### src/rtl/serial_shiftsub_division.sv
// Unsigned restoring divider: one quotient bit per clock, dividend consumed MSB-first.
// Valid-in / valid-out handshake; a request is taken only while idle.
module serial_shiftsub_division #(
    parameter int WIDTH = 4
) (
    input  logic             clk,
    input  logic             rst,
    input  logic             dividend_valid,
    input  logic [WIDTH-1:0] dividend,
    input  logic [WIDTH-1:0] divisor,
    output logic             ready,
    output logic             quotient_valid,
    output logic [WIDTH-1:0] quotient,
    output logic [WIDTH-1:0] remainder,
    output logic             div_by_zero
);

    localparam int CW = (WIDTH > 1) ? $clog2(WIDTH) : 1;
    localparam logic [CW-1:0] LAST_STEP = CW'(WIDTH - 1);

    typedef enum logic [1:0] {S_IDLE, S_CALC, S_DONE} state_t;

    state_t           r_state;
    state_t           w_state_next;
    logic [WIDTH-1:0] r_dvd;
    logic [WIDTH-1:0] r_dsr;
    logic [WIDTH-1:0] r_quo;
    logic [WIDTH-1:0] r_rem;
    logic             r_dbz;
    logic [CW-1:0]    r_count;

    // Only the trial value needs the extra bit; a stored remainder is always < divisor.
    logic [WIDTH:0]   w_trial;
    logic [WIDTH-1:0] w_diff;
    logic             w_ge;

    assign w_trial = {r_rem, r_dvd[WIDTH-1]};
    assign w_ge    = (w_trial >= {1'b0, r_dsr});
    assign w_diff  = w_trial[WIDTH-1:0] - r_dsr;

    always_ff @(posedge clk or posedge rst) begin
        if (rst) begin
            r_state <= S_IDLE;
        end else begin
            r_state <= w_state_next;
        end
    end

    always_comb begin
        w_state_next = r_state;
        case (r_state)
            S_IDLE: begin
                if (dividend_valid) begin
                    w_state_next = (divisor != '0) ? S_CALC : S_DONE;
                end
            end
            S_CALC: begin
                if (r_count == LAST_STEP) begin
                    w_state_next = S_DONE;
                end
            end
            S_DONE:  w_state_next = S_IDLE;
            default: w_state_next = S_IDLE;
        endcase
    end

    always_comb begin
        ready = (r_state == S_IDLE);
    end

    always_ff @(posedge clk or posedge rst) begin
        if (rst) begin
            r_dvd          <= '0;
            r_dsr          <= '0;
            r_quo          <= '0;
            r_rem          <= '0;
            r_dbz          <= 1'b0;
            r_count        <= '0;
            quotient_valid <= 1'b0;
            quotient       <= '0;
            remainder      <= '0;
            div_by_zero    <= 1'b0;
        end else begin
            quotient_valid <= (r_state == S_DONE);
            case (r_state)
                S_IDLE: begin
                    if (dividend_valid) begin
                        if (divisor != '0) begin
                            r_dvd   <= dividend;
                            r_dsr   <= divisor;
                            r_quo   <= '0;
                            r_rem   <= '0;
                            r_dbz   <= 1'b0;
                            r_count <= '0;
                        end else begin
                            r_quo <= '1;
                            r_rem <= dividend;
                            r_dbz <= 1'b1;
                        end
                    end
                end
                S_CALC: begin
                    r_dvd   <= r_dvd << 1;
                    r_rem   <= w_ge ? w_diff : w_trial[WIDTH-1:0];
                    r_quo   <= (r_quo << 1) | WIDTH'(w_ge);
                    r_count <= r_count + 1'b1;
                end
                S_DONE: begin
                    quotient    <= r_quo;
                    remainder   <= r_rem;
                    div_by_zero <= r_dbz;
                end
                default: ;
            endcase
        end
    end

endmodule

### config.mk
export PLATFORM = ihp-sg13g2
export DESIGN_NAME = serial_shiftsub_division
export DESIGN_NICKNAME = d
export VERILOG_FILES = /design/src/rtl/serial_shiftsub_division.sv
export SDC_FILE = /design/constraint.sdc
export NUM_CORES = 1
export LEC_CHECK = 0
export ABC_AREA = 1
export ABC_CLOCK_PERIOD_IN_PS = 1100
export BUFFER_PORTS_ARGS = -buffer_cell sg13g2_buf_2
export CORE_UTILIZATION = 38
export CTS_CLUSTER_SIZE = 5
export DETAILED_ROUTE_END_ITERATION = 8
export PLACE_DENSITY = 0.6
export SYNTH_ARGS = -nofsm -noshare
export SYNTH_HDL_FRONTEND = slang
export SYNTH_SLANG_ARGS = --single-unit
### constraint.sdc
create_clock -name clk -period 1.1 [get_ports clk]
set_input_delay 0 -clock clk [delete_from_list [all_inputs] [get_ports clk]]
set_output_delay 0 -clock clk [all_outputs]
set_load 0.03 [all_outputs]
After elaboration in Yosys (flattened, before gate mapping)
Index checks and enable logic that the tools add are counted.

cells by class
  add/sub/neg operators = 2
  order comparisons = 1
  eq/ne operators = 6
  mux-type cells = 18
  bitwise operators = 1
  reduce and logical (&&, ||, !) cells = 8

operators by type and width
  cell                                                  count
  2-to-1 mux 4 bit                                      7
  case mux 4 bit (2 select lines)                       3
  2-to-1 mux 2 bit                                      5
  case mux 2 bit (2 select lines)                       2
  AND reduction 2 bit                                   3
  AND reduction 3 bit                                   2
  greater-or-equal comparator 5 x 4 -> 1 bit            1
  equality test 2 bit (second input constant)           2
  != test 2 bit (second input constant)                 2
  bitwise OR 4 x 1 -> 4 bit                             1
  nonzero test 4 bit                                    1
  subtractor 4 bit                                      1
  adder 2 x 1 -> 2 bit (second input constant)          1
  equality test 2 x 1 -> 1 bit (second input constant)  1
  zero test 2 bit                                       1
  != test 2 x 1 -> 1 bit (second input constant)        1
  nonzero test 2 bit                                    1
  2-to-1 mux 1 bit                                      1

storage, ports and cells
  bits in registers = 31
  logic and storage cells = 47

Logic depth before layout (Yosys ltp)
Gate-level depths: netlist of the first run.

  word-level depth = 4
  gate-level depth with buffers = 12
  depth with buffers taken out = 11

Least setup slack after synthesis of the first run
Ideal clock, no wire load.

  path type = register -> register
  start point = reg r_state[1]
  end point = reg r_dsr[3]
  setup time = 0.122 ns
  data arrival time = 0.928 ns
  required time = 0.978 ns
  slack = 0.050 ns
  cell stages (with the launch flop) = 5
  clock period less this slack = 1.050 ns
  cells stage by stage = dfrbpq_1 > nor2_1 > nand2_1 > nor2_2 > mux2_1

between the ends
  cells in the longest elaborated chain, start to end = 2

ends and longest elaborated chain
  element                        line  source
  start: declaration             23    state_t r_state;
  start signal: assignment       45    r_state <= w_state_next;
  zero test 2 bit                -
  named net ready                11    output logic ready,
  AND reduction 3 bit (no line)  -
  end signal: assignment         90    r_dsr <= divisor;
  end: declaration               26    logic [WIDTH-1:0] r_dsr;

The timed path passes the listed nets, and every way through them passes these cells.
A chain may end at the register's enable or synchronous reset.

Final worst setup path of the first run
  start point = reg r_dsr[1]
  end point = reg r_rem[2]

between the ends
  cells in the longest elaborated chain, start to end = 3
  elaborated cells on any way between the ends = 4
  those cells by class = 1 x add/sub; 1 x order compare; 2 x mux

ends and longest elaborated chain
  element                                                                         line    source
  subtractor 4 bit or greater-or-equal comparator 5 x 4 -> 1 bit (tied branches)  39, 38
  2-to-1 mux 4 bit (*)                                                            104     r_rem <= w_ge ? w_diff : w_trial[WIDTH-1:0];
  case mux 4 bit (2 select lines) (*)                                             85      case (r_state)
  end signal: assignment                                                          97      r_rem <= dividend;
  end signal: assignment                                                          104
  end: declaration                                                                28      logic [WIDTH-1:0] r_rem;

Mark *: on every way between the ends. The rest lies on a longest branch, timed or not.

==> flow_summary.html, run 1 <==
<table>
<tr><th>Metric</th><th>Value</th></tr>
<tr><th colspan="2">Power and ir drop</th></tr>
<tr><td>Largest voltage drop on the vdd net</td><td>between 10000 and 15000 uV</td></tr>
<tr><td>Pwr dens</td><td>approximately 1500 nW/um^2</td></tr>
<tr><td>Leak Pwr</td><td>~230 nW</td></tr>
<tr><th colspan="2">Clock network</th></tr>
<tr><td>Number of clock sinks seen by CTS</td><td>31</td></tr>
<tr><td>H-tree depth reported by CTS</td><td>3</td></tr>
<tr><td>Buffer depth of the longest clock path</td><td>2</td></tr>
<tr><td>Buffer type at the clock tree root</td><td>buf_4</td></tr>
<tr><td>Insertion delay to the later sink of the worst-skew pair</td><td>0.22 ns</td></tr>
<tr><td>Number of buffers created by CTS</td><td>9</td></tr>
<tr><td>Clock tree from TritonCTS</td><td>built</td></tr>
<tr><td>Clock-pin slew of the registers on the worst-case setup and hold paths</td><td>around 0.040 ns</td></tr>
<tr><th colspan="2">Layout</th></tr>
<tr><td>N_diodes</td><td>0</td></tr>
<tr><td>Synthesis-to-finish area growth</td><td>22.2%</td></tr>
<tr><td>Fraction of layout instances using a drive strength above 1</td><td>approximately 25%</td></tr>
<tr><td>Post-layout instance count excluding filler cells</td><td>215</td></tr>
<tr><td>Post-layout instance area</td><td>~3300 sq um</td></tr>
<tr><td>NumNets Final</td><td>227</td></tr>
<tr><th colspan="2">Floorplanning</th></tr>
<tr><td>Overall die area</td><td>approximately 14000 sq um</td></tr>
<tr><td>CORE AREA</td><td>6630 sq um</td></tr>
<tr><td>Floorplan die width</td><td>119 um</td></tr>
<tr><td>Die height</td><td>119 um</td></tr>
<tr><td>Inserted tap cell count</td><td>0</td></tr>
<tr><td>Ports</td><td>22</td></tr>
<tr><td>Standard-cell rows</td><td>21</td></tr>
<tr><td>Initial core utilization</td><td>between 40 and 50%</td></tr>
<tr><th colspan="2">STA</th></tr>
<tr><td>Final critical path time including I/O delays and setup</td><td>1.09 ns</td></tr>
<tr><td>Max-fanout violation count</td><td>0</td></tr>
<tr><td>Slew of the pin with the lowest slew margin</td><td>roughly 0.3 ns</td></tr>
<tr><td>Clock skew</td><td>slightly below 0.003 ns</td></tr>
<tr><td>Total Neg Setup Slack</td><td>0 ns</td></tr>
<tr><td>Number of hold violations in the final report</td><td>0</td></tr>
<tr><td>RSZ-0062 raised after global routing</td><td>yes</td></tr>
<tr><td>Final cycle utilization of the critical path</td><td>99.4%</td></tr>
<tr><td>Max transition margin</td><td>between 80% and 90%</td></tr>
<tr><td>Fmax</td><td>between 0.9 and 1 GHz</td></tr>
<tr><td>Finish-stage setup viols</td><td>0</td></tr>
<tr><td>Count of pins over their slew limit</td><td>0</td></tr>
<tr><th colspan="2">Synthesis</th></tr>
<tr><td>Sequential-to-total area share from yosys stat</td><td>a little under three fifths</td></tr>
<tr><td>Mean area per synthesized cell</td><td>between 15 and 20 sq um</td></tr>
<tr><td>Total nets after synthesis</td><td>169</td></tr>
<tr><td>Post-synthesis cell type count</td><td>21</td></tr>
<tr><td>Post-synthesis cell area</td><td>~2700 sq um</td></tr>
<tr><td>FF+latch count, synth</td><td>31</td></tr>
<tr><td>Warnings from Yosys</td><td>1</td></tr>
<tr><td>Cell count after synthesis</td><td>158</td></tr>
<tr><th colspan="2">Place</th></tr>
<tr><td>Placer Congestion</td><td>about 0.46</td></tr>
<tr><td>Sum of net half-perimeters after detailed placement</td><td>3490 um</td></tr>
<tr><td>Cell Area, Placed</td><td>2960 sq um</td></tr>
<tr><td>Buffers on Ports</td><td>21</td></tr>
<tr><td>Total placed cells including tap cells</td><td>194</td></tr>
<tr><th colspan="2">Critical path</th></tr>
<tr><td>Worst Path Required</td><td>between 1 and 1.5 ns</td></tr>
<tr><td>Path type of the worst setup path</td><td>flip-flop to flip-flop</td></tr>
<tr><td>Kind of end point of the critical path</td><td>flip-flop</td></tr>
<tr><td>Category of the worst setup path launch point</td><td>flip-flop</td></tr>
<tr><td>Register-to-Register Path Depth</td><td>11</td></tr>
<tr><td>FF-to-FF End</td><td>r_rem[2]$_DFFE_PP0P_</td></tr>
<tr><td>Arrival @ worst endpoint</td><td>around 1.2 ns</td></tr>
<tr><td>Maximum net fanout on the critical path</td><td>8</td></tr>
<tr><td>R2R Path Start</td><td>r_dsr[1]$_DFFE_PP0P_</td></tr>
<tr><td>Worst R2R Setup Slack</td><td>0.007 ns</td></tr>
<tr><th colspan="2">GRT</th></tr>
<tr><td>Metal2 Track Usage GR</td><td>between 10 and 15%</td></tr>
<tr><td>Global-route wire length before repair</td><td>~7400 um</td></tr>
<tr><td>GR Util Metal3</td><td>under 10%</td></tr>
<tr><td>Metal4 track demand over resource</td><td>0%</td></tr>
<tr><td>Total track usage</td><td>5.00%</td></tr>
<tr><td>Peak-usage layer in the global routing report</td><td>Metal2</td></tr>
<tr><td>Antenna violations before repair</td><td>0</td></tr>
<tr><td>Congestion Overflow GR</td><td>0</td></tr>
<tr><td>Vias in the first global route</td><td>approximately 1200</td></tr>
<tr><td>Maximum number of pins on one net before global-route repair</td><td>9</td></tr>
<tr><th colspan="2">Detailed routing</th></tr>
<tr><td>Post-route DRC violation count</td><td>0</td></tr>
<tr><td>Post-detailed-route via-to-cell ratio</td><td>approximately 5.7</td></tr>
<tr><td>Starting DRC count in detailed routing</td><td>between 80 and 90</td></tr>
<tr><td>Count of nets left with antenna violations after detail routing</td><td>0</td></tr>
<tr><td>Detail-routed net length per standard cell</td><td>about 21 um</td></tr>
<tr><td>First drt pass iteration count</td><td>4</td></tr>
<tr><td>Number of vias after detailed routing</td><td>1236</td></tr>
<tr><td>Routed wire length</td><td>4570 um</td></tr>
<tr><th colspan="2">Hold path</th></tr>
<tr><td>Kind of path behind the tightest hold check</td><td>input pin to flip-flop</td></tr>
<tr><td>Worst Hold Path EP</td><td>r_dbz$_DFFE_PP0P_</td></tr>
<tr><td>Hold wc startpoint</td><td>dividend_valid</td></tr>
<tr><td>WHS Path Cells</td><td>3</td></tr>
<tr><th colspan="2">Flow run</th></tr>
<tr><td>Maximum capacitance violations</td><td>0</td></tr>
<tr><th colspan="2">Status</th></tr>
<tr><td>Run status</td><td>complete, no violations</td></tr>
</table>
==> how the worst max path moves through the flow <==
stage | slack, ns | endpoint | cells after the start | start
after floorplan | 0.05 | r_dsr[3]$_DFFE_PP0P_ | 4 | r_state[1]$_DFFE_PP0P_
after global placement | 0.06 | r_rem[0]$_DFFE_PP0P_ | 11 | r_rem[0]$_DFFE_PP0P_
after detailed placement | 0.008 | r_rem[0]$_DFFE_PP0P_ | 11 | r_rem[0]$_DFFE_PP0P_
after CTS | 0.008 | r_rem[0]$_DFFE_PP0P_ | 11 | r_dsr[0]$_DFFE_PP0P_
after global routing | -0.08 | r_rem[2]$_DFFE_PP0P_ | 11 | r_dsr[1]$_DFFE_PP0P_
final | 0.007 | r_rem[2]$_DFFE_PP0P_ | 11 | r_dsr[1]$_DFFE_PP0P_
==> per-layer routing <==
layer	routed length, um	part of all wire [%]
Metal2	2530	55
Metal3	1960	43
Metal4	83	1.8
Metal5	0	0
==> critical path, cell delays in order, from the launching register on <==
cell and delay (ns):
dfrbpq_1 0.19, inv_2 0.04, nor2_2 0.07, o21ai_1 0.09, nand2_1 0.05, nand2_2 0.06, nand2_2 0.03, nand3_1 0.11
buf_8 0.12, a21oi_2 0.06, o21ai_1 0.06, a21oi_1 0.08
==> synth_stat cells (all sizes together) <==
cell type / number / area share (%)
dfrbpq: 31 / 57
nand2: 24 / 6.9
a21oi: 22 / 7.7
inv: 22 / 5.0
nor2: 19 / 6.0
nand3: 9 / 3.1
o21ai: 8 / 2.7
a22oi: 6 / 2.4
xnor2: 5 / 2.7
buf: 4 / 2.0
mux2: 4 / 2.7
nand2b: 2 / 0.68
nor2b: 1 / 0.34
nor4: 1 / 0.82
==> state kept, by name, summed over array words and instances, names as in the netlist <==
name,cells
quotient,4
r_dsr,4
r_dvd,4
r_quo,4
r_rem,4
remainder,4
r_count,2
r_state,2
div_by_zero,1
quotient_valid,1
r_dbz,1
==> final cells by class <==
cell class,count,area (sq um)
fillers,407,3370
flip-flops and latches,31,1520
multi-input cells,101,978
repair buffers,51,490
inverters,22,132
clock buffers,9,131
clock inverters,1,5.44
==> power by group <==
part           internal [mW]  total (mW)  switching [mW]
logic                  0.755        1.84            1.08
clock network          0.301       0.557           0.256
registers               2.29        2.48           0.190
==> cell families (layout without fill, tap and decap cells) <==
group           Yosys count  count (layout)  share of synthesized area (%)
simple gates             56              56                           17.8
mux                       4               4                           2.72
xor+xnor                  5               5                           2.72
flops                    31              31                           56.9
buf+inv                  26              83                           6.94
compound gates           36              36                           12.8
==> layout by cell type (no fill, tap or decap) <==
cell and instances:
dfrbpq_1 29, buf_2 22, buf_1 21, nand2_1 20
a21oi_1 19, inv_1 18, nor2_1 13, nand3_1 9
buf_4 9, o21ai_1 8, dlygate4sd3_1 7, nor2_2 6
a22oi_1 6, xnor2_1 5, inv_2 4, nand2_2 4
mux2_1 4, a21oi_2 3, nand2b_1 2, dfrbpq_2 2
nor4_2 1, inv_4 1, nor2b_1 1, buf_8 1
==> what timing repair did <==
item / 4_1_cts / 5_1_grt
hold buffers: 7 / 0
endpoints found under the setup margin: 1 / 7
hold endpoints to repair: 7 / 0
pin swaps: 0 / 5
setup buffers: 0 / 4
gates cloned: 0 / 0
resized for setup: 1 / 5
==> per-stage QoR <==
stage          power [mW]  worst slack (ns)  util [%]  hold slack (ns)
2_1_floorplan        3.71            0.0500         -           0.0994
3_3_place_gp         4.19            0.0560      44.6            0.178
3_5_place_dp         4.25           0.00760      44.6            0.186
4_1_cts              4.84           0.00809      48.4           0.0198
5_1_grt              5.19           -0.0814      49.2           0.0182
6_report             4.87           0.00676      49.2           0.0297
(Power assumes the default switching activity.)
==> run 2, diff against run 1 <==
Settings changed: ABC_CLOCK_PERIOD_IN_PS 1100 to 1250.
Clock period 1.1 ns to 1.25 ns, I/O delays scaled along.
==> run 2 against run 1 <==
Net effect:
- register-to-register slack better by 0.05 ns
- count of clock-buffer cells in the layout unchanged
- setup slack better by 0.047 ns
- largest power group unchanged
- highest routed layer is now Metal5
==> flow_summary.html, run 2 (synthesis gave the netlist of run 1 again) <==
<table>
<tr><th>Metric</th><th>Value</th></tr>
<tr><th colspan="2">STA</th></tr>
<tr><td>Number of hold violations in the final report</td><td>0 (unchanged)</td></tr>
<tr><td>Final critical path time including I/O delays and setup</td><td>1.20 ns (+0.103 ns)</td></tr>
<tr><td>Max-fanout violation count</td><td>0 (unchanged)</td></tr>
<tr><td>Slack of the critical path</td><td>0.0540 ns (+0.0472 ns)</td></tr>
<tr><td>Count of pins over their slew limit</td><td>0 (unchanged)</td></tr>
<tr><td>Final cycle utilization of the critical path</td><td>95.7% (-3.7 points)</td></tr>
<tr><td>Slew of the pin with the lowest slew margin</td><td>0.311 ns (+0.00810 ns)</td></tr>
<tr><td>Finish-stage setup viols</td><td>0 (unchanged)</td></tr>
<tr><td>Fmax</td><td>0.836 GHz (-8.6%)</td></tr>
<tr><td>Clock skew</td><td>0.00318 ns (+0.000200 ns)</td></tr>
<tr><td>Max transition margin</td><td>87.6% (-0.32 points)</td></tr>
<tr><td>Total Neg Setup Slack</td><td>0 ns (unchanged)</td></tr>
<tr><td>RSZ-0062 raised after global routing</td><td>yes</td></tr>
<tr><th colspan="2">Critical path</th></tr>
<tr><td>Worst-path cell chain</td><td>inv_2 &gt; nor2_2 &gt; o21ai_1 &gt; nand2_1 &gt; nand2_2 &gt; nand2_2 &gt; nand3_1 &gt; buf_4 &gt; buf_1 &gt; nand3_1 &gt; nand3_1 &gt; a21oi_1</td></tr>
<tr><td>Worst Path Required</td><td>1.34 ns (+0.14 ns)</td></tr>
<tr><td>Kind of end point of the critical path</td><td>flip-flop</td></tr>
<tr><td>Library cell contributing the largest single delay on the critical path</td><td>dfrbpq_1</td></tr>
<tr><td>Path type of the worst setup path</td><td>flip-flop to flip-flop</td></tr>
<tr><td>Maximum net fanout on the critical path</td><td>6 (-2)</td></tr>
<tr><td>Critical path's most frequent cell</td><td>nand3_1</td></tr>
<tr><td>Category of the worst setup path launch point</td><td>flip-flop</td></tr>
<tr><td>Critical path's largest stage delay</td><td>0.18 ns (about the same)</td></tr>
<tr><td>Arrival @ worst endpoint</td><td>1.29 ns (+0.10 ns)</td></tr>
<tr><th colspan="2">Layout</th></tr>
<tr><td>Post-layout instance area</td><td>3240 sq um (-0.56%)</td></tr>
<tr><td>N_diodes</td><td>0 (unchanged)</td></tr>
<tr><td>Synthesis-to-finish area growth</td><td>21.5%</td></tr>
<tr><td>Storage element area</td><td>1520 sq um (+0.12%)</td></tr>
<tr><td>Leading cell type in the layout, fill and taps excluded</td><td>dfrbpq_1</td></tr>
<tr><td>Number of inserted filler cells in the final layout</td><td>416 (+2.2%)</td></tr>
<tr><td>Post-layout instance count excluding filler cells</td><td>215 (unchanged)</td></tr>
<tr><td>Area of the multi-input gates</td><td>967 sq um (-1.1%)</td></tr>
<tr><td>NumNets Final</td><td>227 (unchanged)</td></tr>
<tr><td>Fraction of layout instances using a drive strength above 1</td><td>24.2% (-0.47 points)</td></tr>
<tr><td>Top library cells by usage in the layout, fill and taps aside</td><td>28 x dfrbpq_1, 22 x buf_2, 21 x a21oi_1, 21 x buf_1, 20 x nand2_1</td></tr>
<tr><th colspan="2">Detailed routing</th></tr>
<tr><td>Detail-routed net length per standard cell</td><td>21.9 um (+3.0%)</td></tr>
<tr><td>Sum of routed wire segments on Metal2</td><td>2610 um (+3.2%)</td></tr>
<tr><td>Total Metal4 wirelength after detailed routing</td><td>99 um (+19%)</td></tr>
<tr><td>First drt pass iteration count</td><td>4 (unchanged)</td></tr>
<tr><td>Count of nets left with antenna violations after detail routing</td><td>0 (unchanged)</td></tr>
<tr><td>Starting DRC count in detailed routing</td><td>79 (-9.2%)</td></tr>
<tr><td>Routed wire length</td><td>4710 um (+3.0%)</td></tr>
<tr><td>Post-detailed-route via-to-cell ratio</td><td>5.62 (-2.2%)</td></tr>
<tr><td>Number of vias after detailed routing</td><td>1209 (-2.2%)</td></tr>
<tr><td>Metal3 wire length</td><td>2000 um (+1.7%)</td></tr>
<tr><td>Post-route DRC violation count</td><td>0 (unchanged)</td></tr>
<tr><th colspan="2">Place</th></tr>
<tr><td>Total placed cells including tap cells</td><td>189 (-2.6%)</td></tr>
<tr><td>Sum of net half-perimeters after detailed placement</td><td>3560 um (+2.0%)</td></tr>
<tr><td>Cell Area, Placed</td><td>2910 sq um (-1.7%)</td></tr>
<tr><td>Buffers on Ports</td><td>21 (unchanged)</td></tr>
<tr><td>Worst slack, placed</td><td>0.0693 ns (+0.0617 ns)</td></tr>
<tr><td>Placer Congestion</td><td>0.463 (+0.98%)</td></tr>
<tr><th colspan="2">Clock network</th></tr>
<tr><td>Insertion delay to the later sink of the worst-skew pair</td><td>0.22 ns (about the same)</td></tr>
<tr><td>Number of clock sinks seen by CTS</td><td>31 (unchanged)</td></tr>
<tr><td>Clock-pin slew of the registers on the worst-case setup and hold paths</td><td>0.04 ns (about the same)</td></tr>
<tr><td>Clock tree from TritonCTS</td><td>built</td></tr>
<tr><td>Buffer depth of the longest clock path</td><td>2 (unchanged)</td></tr>
<tr><td>Buffer type at the clock tree root</td><td>buf_4</td></tr>
<tr><td>H-tree depth reported by CTS</td><td>3 (unchanged)</td></tr>
<tr><td>Number of buffers created by CTS</td><td>9 (unchanged)</td></tr>
<tr><th colspan="2">Power and ir drop</th></tr>
<tr><td>Leak Pwr</td><td>224 nW (-0.39%)</td></tr>
<tr><td>Largest voltage drop on the vdd net</td><td>10600 uV (-12%)</td></tr>
<tr><td>Pwr dens</td><td>1320 nW/um^2 (-12%)</td></tr>
<tr><th colspan="2">GRT</th></tr>
<tr><td>Vias in the first global route</td><td>1266 (+2.7%)</td></tr>
<tr><td>Antenna violations before repair</td><td>0 (unchanged)</td></tr>
<tr><td>Congestion Overflow GR</td><td>0 (unchanged)</td></tr>
<tr><td>Global-route wire length before repair</td><td>7760 um (+4.5%)</td></tr>
<tr><td>Maximum number of pins on one net before global-route repair</td><td>9 (unchanged)</td></tr>
<tr><td>Total track usage</td><td>5.10% (+0.10 points)</td></tr>
<tr><th colspan="2">Hold path</th></tr>
<tr><td>Kind of path behind the tightest hold check</td><td>input pin to flip-flop</td></tr>
<tr><th colspan="2">Floorplanning</th></tr>
<tr><td>Ports</td><td>22 (unchanged)</td></tr>
<tr><td>CORE AREA</td><td>6630 sq um (unchanged)</td></tr>
<tr><td>Die height</td><td>119 um (unchanged)</td></tr>
<tr><td>Inserted tap cell count</td><td>0 (unchanged)</td></tr>
<tr><td>Floorplan die width</td><td>119 um (unchanged)</td></tr>
<tr><td>Standard-cell rows</td><td>21 (unchanged)</td></tr>
<tr><td>Overall die area</td><td>14100 sq um (unchanged)</td></tr>
<tr><td>Initial core utilization</td><td>40.2% (unchanged)</td></tr>
<tr><th colspan="2">Flow run</th></tr>
<tr><td>Maximum capacitance violations</td><td>0 (unchanged)</td></tr>
<tr><th colspan="2">Status</th></tr>
<tr><td>Run status</td><td>complete, no violations</td></tr>
</table>
-- run 2: cell types whose count changed in the layout (fill, tap and decap cells not counted) --
cell / delta
dfrbpq_2: +1
buf_8: -1
a21oi_2: -2
buf_4: +1
a21oi_1: +2
dfrbpq_1: -1
-- run 2: layout make-up --
class                      count  share of cell area, %
clock buffer                   9                   4.03
clock inverter                 1                  0.168
inverter                      22                   4.09
multi-input combinational    101                   29.8
sequential                    31                   47.0
timing repair buffer          51                   14.8
-- run 2: final timing paths --
kind	startpoint	endpoint	slack, ns	cells after the start
max	r_dsr[1]$_DFFE_PP0P_	r_rem[0]$_DFFE_PP0P_	0.05	12
min	dividend_valid	r_dbz$_DFFE_PP0P_	0.05	3
max reg2reg	r_dsr[1]$_DFFE_PP0P_	r_rem[0]$_DFFE_PP0P_	0.05	12
min reg2reg	r_quo[0]$_DFFE_PP0P_	r_quo[1]$_DFFE_PP0P_	0.30	2
max in group asynchronous	rst	remainder[2]$_DFFE_PP0P_	0.80	4
min in group asynchronous	rst	r_rem[3]$_DFFE_PP0P_	0.09	2
-- run 2: critical path: cells and delay by family (launching register included) --
family	cells	cell delay, ns
and+or+nand+nor	7	0.48
DFF	1	0.18
buffers and inverters	3	0.25
AOI/OAI and AO/OA	2	0.17
-- run 2: metrics by stage --
| step | power, mW | hold slack [ns] | utilization (%) |
|---|---|---|---|
| 2_1_floorplan | 3.27 | 0.0994 | - |
| 3_3_place_gp | 3.59 | 0.178 | 43.9 |
| 3_5_place_dp | 3.65 | 0.185 | 43.9 |
| 4_1_cts | 4.17 | 0.0370 | 47.6 |
| 5_1_grt | 4.56 | 0.0414 | 48.9 |
| 6_report | 4.26 | 0.0465 | 48.9 |
-- run 2: power breakdown --
group,total [mW],switching [mW],internal (mW)
clock network,0.492,0.227,0.265
logic,1.58,0.936,0.641
registers,2.19,0.175,2.02
total,4.26,1.34,2.92
-- run 2: layer usage --
layer	GRT usage, %	vias to the layer above	part of all wire (%)
Metal1	-	655	-
Metal2	12.8	530	55
Metal3	8.11	22	42
Metal4	0.101	2	2.1
Metal5	0	-	0.064
-- run 2: timing repair --
action,in CTS,in global routing
hold buffers,7,0
endpoints found under the setup margin,0,5
endpoints found under the hold margin,7,0
gates resized for setup,0,4
setup buffers,0,10
